File: src/rtl/string_detectore_pkg.sv
// Shared definitions for the mode-1 string generator/detector pair:
// state encoding, default widths and a frame-length helper.
package string_detectore_pkg;

    localparam int DEF_W  = 4;
    localparam int DEF_CW = 4;
    localparam int DEF_GW = 4;

    localparam logic [1:0] ST_IDLE = 2'd0;
    localparam logic [1:0] ST_SEND = 2'd1;
    localparam logic [1:0] ST_GAP  = 2'd2;
    localparam logic [1:0] ST_DONE = 2'd3;

    typedef enum logic [1:0] {
        IDLE = ST_IDLE,
        SEND = ST_SEND,
        GAP  = ST_GAP,
        DONE = ST_DONE
    } gen_state_t;

    // Number of frame bits for `count` insertions separated by `gap` filler bits.
    function automatic int frame_len(input int count, input int gap, input int w);
        if (count == 0) return 0;
        return count * w + (count - 1) * gap;
    endfunction

endpackage

File: src/rtl/string_generator_mode1_piso.sv
// W-bit parallel-in serial-out shift register; dout is always the current MSB.
module string_piso
    import string_detectore_pkg::*;
#(
    parameter int W = DEF_W
) (
    input  logic         clk,
    input  logic         rst_n,
    input  logic         load,
    input  logic         shift,
    input  logic [W-1:0] din,
    output logic         dout
);

    logic [W-1:0] sr;

    // load wins over shift so a pattern reload on the last bit restarts cleanly
    always_ff @(posedge clk or negedge rst_n) begin
        if (!rst_n) begin
            sr <= '0;
        end else if (load) begin
            sr <= din;
        end else if (shift) begin
            sr <= sr << 1;
        end
    end

    assign dout = sr[W-1];

endmodule

File: src/rtl/string_generator_mode1.sv
// Serial pattern transmitter: sends string1 `count` times MSB first with
// `gap` filler bits between insertions; all outputs are registered.
module string_generator_mode1
    import string_detectore_pkg::*;
#(
    parameter int W  = DEF_W,
    parameter int CW = DEF_CW,
    parameter int GW = DEF_GW
) (
    input  logic          clk,
    input  logic          rst_n,
    input  logic          start,
    input  logic [W-1:0]  string1,
    input  logic [CW-1:0] count,
    input  logic [GW-1:0] gap,
    input  logic          fill,
    output logic          string2,
    output logic          valid,
    output logic          busy,
    output logic          done
);

    localparam int BW = (W > 1) ? $clog2(W) : 1;

    gen_state_t    state, state_nxt;
    logic [W-1:0]  pat_l;
    logic [GW-1:0] gap_l;
    logic [GW-1:0] gap_left;
    logic          fill_l;
    logic [CW-1:0] rem;
    logic [BW-1:0] bit_idx;
    logic          load, shift, last_bit, dout, string2_nxt;

    assign last_bit = (bit_idx == '0);

    string_piso #(.W(W)) u_piso (
        .clk   (clk),
        .rst_n (rst_n),
        .load  (load),
        .shift (shift),
        .din   ((state == IDLE) ? string1 : pat_l),
        .dout  (dout)
    );

    always_ff @(posedge clk or negedge rst_n) begin
        if (!rst_n) state <= IDLE;
        else        state <= state_nxt;
    end

    always_comb begin
        state_nxt   = state;
        load        = 1'b0;
        shift       = 1'b0;
        string2_nxt = 1'b0;
        unique case (state)
            IDLE: begin
                if (start) begin
                    if (count == '0) begin
                        state_nxt = DONE;
                    end else begin
                        state_nxt = SEND;
                        load      = 1'b1;
                    end
                end
            end
            SEND: begin
                string2_nxt = dout;
                if (!last_bit) begin
                    shift = 1'b1;
                end else if (rem == CW'(1)) begin
                    state_nxt = DONE;
                end else if (gap_l == '0) begin
                    load = 1'b1;
                end else begin
                    state_nxt = GAP;
                end
            end
            GAP: begin
                string2_nxt = fill_l;
                if (gap_left == GW'(1)) begin
                    state_nxt = SEND;
                    load      = 1'b1;
                end
            end
            DONE: state_nxt = IDLE;
            default: state_nxt = IDLE;
        endcase
    end

    // Frame parameters are captured only at acceptance so later input changes are harmless
    always_ff @(posedge clk or negedge rst_n) begin
        if (!rst_n) begin
            pat_l    <= '0;
            gap_l    <= '0;
            fill_l   <= 1'b0;
            rem      <= '0;
            gap_left <= '0;
            bit_idx  <= '0;
        end else begin
            unique case (state)
                IDLE: begin
                    if (start) begin
                        pat_l   <= string1;
                        gap_l   <= gap;
                        fill_l  <= fill;
                        rem     <= count;
                        bit_idx <= BW'(W - 1);
                    end
                end
                SEND: begin
                    if (last_bit) begin
                        rem      <= rem - 1'b1;
                        bit_idx  <= BW'(W - 1);
                        gap_left <= gap_l;
                    end else begin
                        bit_idx <= bit_idx - 1'b1;
                    end
                end
                GAP:  gap_left <= gap_left - 1'b1;
                default: ;
            endcase
        end
    end

    // Output stage delays the state-derived values by one edge
    always_ff @(posedge clk or negedge rst_n) begin
        if (!rst_n) begin
            string2 <= 1'b0;
            valid   <= 1'b0;
            busy    <= 1'b0;
            done    <= 1'b0;
        end else begin
            string2 <= string2_nxt;
            valid   <= (state == SEND) || (state == GAP);
            busy    <= (state == SEND) || (state == GAP);
            done    <= (state == DONE);
        end
    end

endmodule

File: config.mk
export PLATFORM = ihp-sg13g2
export DESIGN_NAME = string_generator_mode1
export DESIGN_NICKNAME = d
export VERILOG_FILES = /design/src/rtl/string_detectore_pkg.sv /design/src/rtl/string_generator_mode1_piso.sv /design/src/rtl/string_generator_mode1.sv
export SDC_FILE = /design/constraint.sdc
export NUM_CORES = 1
export LEC_CHECK = 0
export BUFFER_PORTS_ARGS = -buffer_cell sg13g2_buf_2
export CORE_MARGIN = 24
export CORE_UTILIZATION = 45
export CTS_CLUSTER_SIZE = 5
export DETAILED_ROUTE_END_ITERATION = 10
export MAX_ROUTING_LAYER = Metal4
export PLACE_DENSITY_LB_ADDON = 0.08
export SLEW_MARGIN = 20
export SYNTH_ARGS = -nofsm -noshare
export SYNTH_HDL_FRONTEND = slang
export SYNTH_SLANG_ARGS = --single-unit
export TNS_END_PERCENT = 10
File: constraint.sdc
create_clock -name clk -period 1.6 [get_ports clk]
set_input_delay 0.32 -clock clk [delete_from_list [all_inputs] [get_ports clk]]
set_output_delay 0.32 -clock clk [all_outputs]
set_load 0.005 [all_outputs]
File: ihp-sg13g2_excerpts/config.mk
# Some lines of ihp-sg13g2/config.mk
# A value set with ?= is a default, which the design's own settings replace.
export DONT_USE_CELLS += \
sg13g2_lgcp_1 \
sg13g2_sighold \
sg13g2_slgcp_1 \
sg13g2_dfrbp_2
export IO_PLACER_V ?= Metal2
export IO_PLACER_H ?= Metal3
export MIN_ROUTING_LAYER    ?= Metal2
export MAX_ROUTING_LAYER    ?= Metal5
File: ihp-sg13g2_excerpts/tech.lef
# Some lines of ihp-sg13g2/lef/sg13g2_tech.lef
LAYER Metal2
  TYPE ROUTING ;
  DIRECTION VERTICAL ;
  PITCH 0.48 ;
  WIDTH 0.20 ;
END Metal2
LAYER Metal3
  TYPE ROUTING ;
  DIRECTION HORIZONTAL ;
  PITCH 0.42 ;
  WIDTH 0.20 ;
END Metal3
LAYER Metal4
  TYPE ROUTING ;
  DIRECTION VERTICAL ;
  PITCH 0.48 ;
  WIDTH 0.20 ;
END Metal4
LAYER Metal5
  TYPE ROUTING ;
  DIRECTION HORIZONTAL ;
  PITCH 0.42 ;
  WIDTH 0.20 ;
END Metal5
# Some lines of ihp-sg13g2/lef/sg13g2_stdcell.lef
SITE CoreSite
  CLASS CORE ;
  SIZE 0.48 BY 3.78 ;
END CoreSite
File: ihp-sg13g2_excerpts/setRC.tcl
# Some lines of ihp-sg13g2/setRC.tcl
# Resistance in kohm and capacitance in pF, per um of wire. Final timing uses extracted values instead.
set_layer_rc -layer Metal2 -resistance 2.53519E-03 -capacitance 1.69121E-04
set_layer_rc -layer Metal3 -resistance 1.54329E-03 -capacitance 1.82832E-04
set_layer_rc -layer Metal4 -resistance 6.31424E-04 -capacitance 1.66454E-04
set_layer_rc -layer Metal5 -resistance 6.84051E-04 -capacitance 8.57431E-05
set_wire_rc -signal -resistance 2.07259E-03 -capacitance 1.73072E-04
set_wire_rc -clock -resistance 2.48603E-03 -capacitance 1.44812E-04
File: ihp-sg13g2_excerpts/cells.lib
/* An excerpt, not the whole library; the values are those that the flow read. It holds, for a
   selection of cell families, the type with the most total area after synthesis. It also covers
   part of the worst setup path after synthesis. Some of that path's arcs have their delay table, in
   full. Where several tables fit an arc's edges, the slowest sets its delay; tables that set no
   delay on this path are left out. Further tables are examples, with their first few index points
   only. Other cells, attributes and tables are omitted. */
/* ihp-sg13g2/lib/sg13g2_stdcell_typ_1p20V_25C.lib */
library (sg13g2_stdcell_typ_1p20V_25C) {
  delay_model : table_lookup;
  capacitive_load_unit (1,pf);
  leakage_power_unit : "1pW";
  time_unit : "1ns";
  voltage_unit : "1V";
  input_threshold_pct_fall : 50;
  input_threshold_pct_rise : 50;
  nom_temperature : 25;
  nom_voltage : 1.2;
  output_threshold_pct_fall : 50;
  output_threshold_pct_rise : 50;
  slew_lower_threshold_pct_fall : 20;
  slew_lower_threshold_pct_rise : 20;
  slew_upper_threshold_pct_fall : 80;
  slew_upper_threshold_pct_rise : 80;
  operating_conditions (sg13g2_stdcell_typ_1p20V_25C) {
    process : 1;
    temperature : 25;
    voltage : 1.2;
  }
  power_lut_template (POWER_7x7ds1) {
    variable_1 : input_transition_time;
    variable_2 : total_output_net_capacitance;
  }
  lu_table_template (TIMING_DELAY_7x7ds1) {
    variable_1 : input_net_transition;
    variable_2 : total_output_net_capacitance;
  }
  power_lut_template (passive_POWER_7x1ds1) {
    variable_1 : input_transition_time;
  }
  cell (sg13g2_a221oi_1) {
    area : 14.5152;
    pin (Y) {
      direction : "output";
      function : "!((A1*A2)+(B1*B2)+C1)";
      max_capacitance : 0.3;
      timing () {
        related_pin : "A2";
        timing_sense : negative_unate;
        timing_type : combinational;
        when : "(A1 * B1 * !B2 * !C1)";
        cell_rise (TIMING_DELAY_7x7ds1) {
          index_1 ("0.0186, 0.0966, 0.174, 0.3294, 0.6408, 1.263, 2.5074");
          index_2 ("0.001, 0.0234, 0.039, 0.0648, 0.108, 0.18, 0.3");
          values ( \
            "0.118621, 0.318279, 0.455509, 0.682144, 1.06126, 1.69295, 2.74547", \
            "0.148888, 0.349803, 0.48724, 0.714417, 1.09371, 1.72585, 2.77782", \
            "0.16945, 0.373222, 0.510878, 0.738071, 1.11769, 1.74922, 2.80309", \
            "0.200227, 0.415539, 0.554807, 0.782205, 1.16219, 1.79458, 2.84683", \
            "0.241427, 0.486626, 0.633852, 0.867223, 1.24912, 1.88153, 2.93511", \
            "0.2868, 0.592015, 0.759565, 1.01333, 1.41199, 2.05194, 3.10514", \
            "0.339234, 0.742133, 0.949066, 1.24206, 1.68704, 2.36914, 3.44898" \
          );
        }
      }
    }
    pin (A1) {
      direction : "input";
      capacitance : 0.00296655;
    }
    pin (A2) {
      direction : "input";
      capacitance : 0.00300247;
    }
    pin (B1) {
      direction : "input";
      capacitance : 0.00292453;
    }
    pin (B2) {
      direction : "input";
      capacitance : 0.00302059;
    }
    pin (C1) {
      direction : "input";
      capacitance : 0.0028559;
    }
  }
  cell (sg13g2_and2_1) {
    area : 9.072;
    cell_leakage_power : 137.61;
    pin (X) {
      direction : "output";
      function : "(A*B)";
      max_capacitance : 0.3;
    }
    pin (A) {
      direction : "input";
      capacitance : 0.00254256;
    }
    pin (B) {
      direction : "input";
      capacitance : 0.00253612;
    }
  }
  cell (sg13g2_dfrbpq_1) {
    area : 48.9888;
    cell_leakage_power : 510.516;
    pin (Q) {
      direction : "output";
      function : "IQ";
      max_capacitance : 0.3;
    }
    pin (CLK) {
      direction : "input";
      capacitance : 0.00276968;
      internal_power () {
        rise_power (passive_POWER_7x1ds1) {
          index_1 ("0.0186, 0.0966");
          values ( \
            "0.0110468, 0.0106605" \
          );
        }
      }
    }
    pin (D) {
      direction : "input";
      capacitance : 0.00141962;
    }
    pin (RESET_B) {
      direction : "input";
      capacitance : 0.00508666;
    }
    ff (IQ,IQN) {
      clear : "RESET_B'";
      clocked_on : "CLK";
      next_state : "D";
    }
  }
  cell (sg13g2_mux2_1) {
    area : 18.144;
    cell_leakage_power : 246.339;
    pin (X) {
      direction : "output";
      function : "(!S*A0)+(S*A1)";
      max_capacitance : 0.3;
      timing () {
        related_pin : "S";
        timing_sense : negative_unate;
        timing_type : combinational;
        when : "(A0 * !A1)";
        cell_fall (TIMING_DELAY_7x7ds1) {
          index_1 ("0.0186, 0.0966, 0.174, 0.3294, 0.6408, 1.263, 2.5074");
          index_2 ("0.001, 0.0234, 0.039, 0.0648, 0.108, 0.18, 0.3");
          values ( \
            "0.138607, 0.204684, 0.240811, 0.299048, 0.395457, 0.555442, 0.821987", \
            "0.171992, 0.237997, 0.274246, 0.332492, 0.428918, 0.58914, 0.855724", \
            "0.193266, 0.259153, 0.295551, 0.353757, 0.450214, 0.610351, 0.876965", \
            "0.223782, 0.289763, 0.326061, 0.384371, 0.480781, 0.640974, 0.90745", \
            "0.268417, 0.334422, 0.370815, 0.429111, 0.525507, 0.685743, 0.952196", \
            "0.330238, 0.396961, 0.433315, 0.491585, 0.588106, 0.748273, 1.01484", \
            "0.412935, 0.481315, 0.517845, 0.576458, 0.672935, 0.833431, 1.0999" \
          );
        }
      }
      internal_power () {
        related_pin : "S";
        rise_power (POWER_7x7ds1) {
          index_1 ("0.0186, 0.0966");
          index_2 ("0.001, 0.0234, 0.039");
          values ( \
            "0.00907677, 0.00945737, 0.00948487", \
            "0.00898543, 0.00934673, 0.00940513" \
          );
        }
      }
    }
    pin (A0) {
      direction : "input";
      capacitance : 0.00278055;
    }
    pin (A1) {
      direction : "input";
      capacitance : 0.00288461;
    }
    pin (S) {
      direction : "input";
      capacitance : 0.00505031;
    }
  }
  cell (sg13g2_nand3_1) {
    area : 9.072;
    cell_leakage_power : 87.1848;
    pin (Y) {
      direction : "output";
      function : "!(A*B*C)";
      max_capacitance : 0.3;
    }
    pin (A) {
      direction : "input";
      capacitance : 0.00287977;
    }
    pin (B) {
      direction : "input";
      capacitance : 0.00300949;
    }
    pin (C) {
      direction : "input";
      capacitance : 0.00297917;
    }
  }
  cell (sg13g2_o21ai_1) {
    area : 9.072;
    cell_leakage_power : 126.64;
    pin (Y) {
      direction : "output";
      function : "!((A1+A2)*B1)";
      max_capacitance : 0.3;
    }
    pin (A1) {
      direction : "input";
      capacitance : 0.00337155;
    }
    pin (A2) {
      direction : "input";
      capacitance : 0.0033406;
    }
    pin (B1) {
      direction : "input";
      capacitance : 0.00320963;
    }
  }
  cell (sg13g2_or4_1) {
    area : 14.5152;
    pin (X) {
      direction : "output";
      function : "(A+B+C+D)";
      max_capacitance : 0.3;
      timing () {
        related_pin : "A";
        timing_sense : positive_unate;
        timing_type : combinational;
        cell_fall (TIMING_DELAY_7x7ds1) {
          index_1 ("0.0186, 0.0966, 0.174, 0.3294, 0.6408, 1.263, 2.5074");
          index_2 ("0.001, 0.0234, 0.039, 0.0648, 0.108, 0.18, 0.3");
          values ( \
            "0.186325, 0.273292, 0.314355, 0.376627, 0.47518, 0.635858, 0.90263", \
            "0.21251, 0.299456, 0.341238, 0.403, 0.501472, 0.662333, 0.928837", \
            "0.231399, 0.318971, 0.360401, 0.422785, 0.520952, 0.681753, 0.948369", \
            "0.259576, 0.349301, 0.391453, 0.454151, 0.552887, 0.713769, 0.980452", \
            "0.297874, 0.392412, 0.436033, 0.500334, 0.599201, 0.760749, 1.0277", \
            "0.342544, 0.448359, 0.494647, 0.560988, 0.661532, 0.823234, 1.09098", \
            "0.390952, 0.517973, 0.570618, 0.642783, 0.748923, 0.912335, 1.18113" \
          );
        }
      }
    }
    pin (A) {
      direction : "input";
      capacitance : 0.00258785;
    }
    pin (B) {
      direction : "input";
      capacitance : 0.00249715;
    }
    pin (C) {
      direction : "input";
      capacitance : 0.00246439;
    }
    pin (D) {
      direction : "input";
      capacitance : 0.00238229;
    }
  }
}
Word level (Yosys, flattened, before mapping) --
Cells that the tools add are included. Widths: inputs -> output; s select.
Storage, ports and cells: bits in registers 28, input bits 16, output and inout port bits 4, logic and storage cells 64
Operators by class: $add $sub $neg 3, equal/unequal tests 9, muxes and demuxes 28, reductions and logical operators 13
Operators by type and width (number):
- $mux 4 | 6
- $mux 2 | 8
- $pmux 4 s2 | 2
- $eq 4x1->1 const B | 2
- $logic_not 4->1 | 2
- $mux 1 | 8
- $pmux 2 s4 | 1
- $sub 4x1->4 const B | 2
- $ne 2x2->1 const B | 3
- $reduce_and 2->1 | 3
- $reduce_bool 2->1 | 3
- $eq 2x2->1 const B | 2
- $logic_not 2->1 | 2
- $pmux 2 s2 | 1
- $reduce_and 4->1 | 1
- $ne 3x3->1 const B | 1
- $pmux 1 s3 | 1
- $reduce_and 3->1 | 1
- $eq 2x1->1 const B | 1
- $pmux 1 s2 | 1
- $sub 2x1->2 const B | 1
- $logic_or 1x1->1 | 1

Depth between registers and ports, before layout --
word-level depth 6, gate-level depth with buffers 6

Cells and area by module --
A second synthesis with hierarchy kept.
Second synthesis, totals: cells, all modules 144, area total of the unflattened synthesis 2661.6 sq um
Modules (own cells, without submodules):
- string_generator_mode1 | times used 1, cells each 131, area an instance 2331.4 sq um, sequential area each 1175.7 sq um
- string_piso | times used 1, cells each 13, area an instance 330.2 sq um, sequential area each 196.0 sq um

Worst setup path after synthesis --
OpenSTA, ideal clock, no wires.
path kind input to register, start input count[2], end register u_piso.sr[0], data arrival time 1.047 ns, slack 0.432 ns, stages 3, path buffers 0, path through or4_1 > a221oi_1 > mux2_1
Between the ends: longest elaborated chain between the ends 5, elaborated cells between the ends (all ways) 6, those cells by class 4 x mux; 2 x reduce/logical
RTL lines:
- start, declared | line string_generator_mode1.sv:14 | input logic [CW-1:0] count,
- $logic_not 4->1 (*) | line string_generator_mode1.sv:58 | if (count == '0) begin
- $mux 1 (*) | line string_generator_mode1.sv:58
- $mux 1 (*) | line string_generator_mode1.sv:57 | if (start) begin
- $pmux 1 s3 (*) | line string_generator_mode1.sv:55 | unique case (state)
- $mux 4 / $reduce_bool 2->1 (equally long branches)
- end signal, assigned | line string_generator_mode1_piso.sv:22 | sr <= din;
- end signal, assigned | line string_generator_mode1_piso.sv:24 | sr <= sr << 1;
- end, declared | line string_generator_mode1_piso.sv:15 | logic [W-1:0] sr;
Every way passes the cells marked *; elsewhere a longest branch is shown, timed or not. A chain may end at the register's enable or synchronous reset.

Worst setup path in the final report --
start register state[1], end register u_piso.sr[2]
Between the ends: longest elaborated chain between the ends 3, elaborated cells between the ends (all ways) 8, those cells by class 2 x eq/ne; 4 x mux; 2 x reduce/logical
RTL lines:
- start, declared | line string_generator_mode1.sv:25 | gen_state_t state, state_nxt;
- start signal, assigned | line string_generator_mode1.sv:47 | else state <= state_nxt;
- $eq 2x2->1, or another cell as far along | line string_generator_mode1.sv:55
- $pmux 1 s3, or another cell as far along | line string_generator_mode1.sv:55
- $mux 4 / $reduce_bool 2->1 (equally long branches)
Several ways; a longest one is shown, not always the timed one.

Cells and area after synthesis, for the excerpt's cell types --
Instances and area:
- dfrbpq_1 | number 28, area 1371.7 sq um
- mux2_1 | number 27, area 489.9 sq um
- o21ai_1 | number 7, area 63.5 sq um
- and2_1 | number 6, area 54.4 sq um
- nand3_1 | number 6, area 54.4 sq um
- a221oi_1 | number 3, area 43.5 sq um
- or4_1 | number 1, area 14.5 sq um
- types not in the excerpt (19) | number 64, area 593.2 sq um
- all cells | number 142, area 2685.2 sq um

Worst setup path after synthesis, arc by arc --
OpenSTA, ideal clock, no wires.
Launch: path kind input to register, arrival at the input port 0.3200 ns
Arcs:
- or4_1 | timing arc A -> X, edge in and out fall -> fall, slew at the input 0.0000 ns, fanout 2, load capacitance 0.0059 pF, cell delay 0.1990 ns, arrival at the output 0.5190 ns
- a221oi_1 | timing arc A2 -> Y, edge in and out fall -> rise, slew at the input 0.0512 ns, fanout 4, load capacitance 0.0204 pF, cell delay 0.3045 ns, arrival at the output 0.8235 ns
- mux2_1 | timing arc S -> X, edge in and out rise -> fall, slew at the input 0.3194 ns, fanout 1, load capacitance 0.0014 pF, cell delay 0.2231 ns, arrival at the output 1.0466 ns
At the end point: data arrival time 1.0466 ns, data required time 1.4781 ns, slack 0.4316 ns

==> qor.csv <==
metric,value,unit
CTS tree,built,
Tcrit/Tclk final,79.31,%
CTS root buf,buf_4,
HPWL Detailed,3559,microns
Final ANT Viol Nets,0,
final worst setup slack,0.3310,ns
Synth warnings,1,
vias in the first global route,1194,
post-layout min period,1.269,ns
max-fanout violation count,0,
antenna violations before repair,0,
max cap viols,0,
LEAKAGE,174.9,nW
relative slew slack,85.93,%
sum of negative setup slack,0,ns
GRT Residual Overflow,0,
final WL,4499,microns
"Seq/Total Area, Yosys",51.08,%
Final Non-Filler Cells,169,
Longest Clk Path Bufs,2,
Place WS,0.2720,ns
Sw Pwr,0.7148,mW
per-cell routed wire length,26.62,microns
setup bufs post-CTS,0,
"commonest non-fill, non-tap cell in the layout",dfrbpq_1,
worst-margin pin slew,0.3528,ns
Die Height,125.3,microns
reg2reg start,state[1],
max-slew violations,0,
total number of vias,1097,
Fmax achieved,788.0,MHz
Port Buf Inserts,19,
Yosys cell types,26,
Gate power share,33.7,%
"Primary FF master, synth",dfrbpq_1,
Post-Syn Nets,158,
Synth Instances,142,
final core utilization,53.09,%
status,"complete, no violations",
clk slew on worst S/H paths,0.05,ns
antenna cells,0,
Row Count,19,
setup violators final,0,
total die area,0.01569,sq mm
DRC viols,0,
RD Place Congestion,0.5732,
Internal,2.050,mW
VDD IR max,5.962,mV
Tap Cells,0,
initial core utilization,48.68,%
crit path from,state[1],
Hold WS,0.3128,ns
hold buffer count at cts,0,
crit path max fanout,7,
Flop pwr share,57.0,%
H-tree depth,2,
CTS Buf Count,5,
final hold vios,0,
post-cts repair resize count,0,
initial DRC count,95,
placed cell count,164,
largest cells by area after synthesis,"dfrbpq_1 51%, mux2_1 18%, o21ai_1 2.4%",
min-delay src,fill,
Area Overhead vs Synth,9.054,%
DR pass1 iterations,4,
total clock sinks,28,
"Clk Latency, worst-skew pair",0.20,ns
clock share of power,9.3,%
most frequent cells in the layout,"28 x dfrbpq_1, 27 x mux2_1, 19 x buf_2",
IO Pins,20,
register bit count reported by yosys,28,
mapped cell area,0.002685,sq mm
"Req. time, crit path",1.68,ns
Synth top area share,51.08,%
Worst Skew,0.005784,ns
Via density,6.491,
share of layout cells above drive strength 1,14.79,%
crit path DAT,1.35,ns
RSZ-0062 raised after global routing,false,
first-pass GRT wire length,7329,microns
largest net degree at the start of global routing,9,
die width,125.3,microns
switching share of total power,25.85,%
GRT Overall Usage,5.793,%
Syn Area/Cell,18.91,sq um
CP Class,flop to flop,
Yosys top cell by area,dfrbpq_1,
crit end category,flop,
Hold WC Path Type,input pin to flop,
nets,187,
crit path launch type,flop,
area of the core,0.005516,sq mm
P per Cell Area,944.1,mW/mm^2
==> synthesized netlist by cell type (2+ instances only) <==
master    number
nand3_1        6
inv_1          8
and2_1         6
nor4_1         3
nand4_1        4
o21ai_1        7
mux2_1        27
a221oi_1       3
nor2b_1        6
nand2b_1       5
nand2_1        6
xor2_1         2
dfrbpq_1      28
a22oi_1        4
or2_1          2
buf_1          4
nand3b_1       2
a21oi_1        3
nor2_1         5
nor3_1         5
==> logic make-up (layout without fill, tap and decap cells) <==
kind of cell | count (synthesis) | in the layout | share of synthesized area (%)
muxes | 27 | 27 | 18.24
DFF | 28 | 28 | 51.08
AOI/OAI and AO/OA | 18 | 18 | 7.089
buffers and inverters | 14 | 41 | 4.122
and+or+nand+nor | 52 | 52 | 17.84
xor gates and xnor gates | 3 | 3 | 1.622
==> metal layers <==
| metal | vias up | global-route usage [%] | routed length [microns] |
|---|---|---|---|
| Metal1 | 582 | - | - |
| Metal2 | 490 | 11.06 | 2482 |
| Metal5 | - | - | 0 |
| Metal3 | 25 | 6.199 | 1897 |
| Metal4 | 0 | 0 | 119 |
==> power groups by stage <==
stage | clock, mW | sequential (mW) | combinational (mW)
4_1_cts | 0.270 | 1.58 | 0.942
6_report | 0.257 | 1.58 | 0.931
2_1_floorplan | 0 | 1.53 | 0.783
3_3_place_gp | 0 | 1.58 | 0.913
3_5_place_dp | 0 | 1.60 | 0.931
5_1_grt | 0.292 | 1.61 | 1.04
==> worst max-delay path: stages (launching register included) <==
cell	delay (ns)
dfrbpq_1	0.25
nor2_2	0.12
and2_1	0.20
a221oi_1	0.36
mux2_1	0.23
==> flip-flops by register name (all words and copies together), names as in the netlist <==
name and count:
gap_l 4, gap_left 4, pat_l 4, rem 4, u_piso.sr 4, bit_idx 2, state 2, busy 1
done 1, fill_l 1, string2 1
==> metrics by stage <==
stage,power (mW),instance area (sq um)
global route,2.940,2928
finish,2.765,2928
CTS,2.792,2928
global placement,2.494,2856
detailed placement,2.527,2856
floorplan,2.317,2685
==> final cells by class <==
class	instances	area (sq um)
fill	317	2587
timing repair buffer	28	237.7
sequential	28	1372
inverter	8	43.55
clock buffer	5	72.58
multi-input combinational	100	1203
==> worst paths after layout <==
path,to,cells after the start,slack (ns)
min in group asynchronous,u_piso.sr[1],1,0.35
setup reg to reg,u_piso.sr[2],4,0.33
hold reg to reg,pat_l[0],1,0.33
setup / recovery,u_piso.sr[2],4,0.33
hold / removal,fill_l,2,0.31
max in group asynchronous,done,2,0.94
No activity file was read; power rests on OpenSTA's default activity.
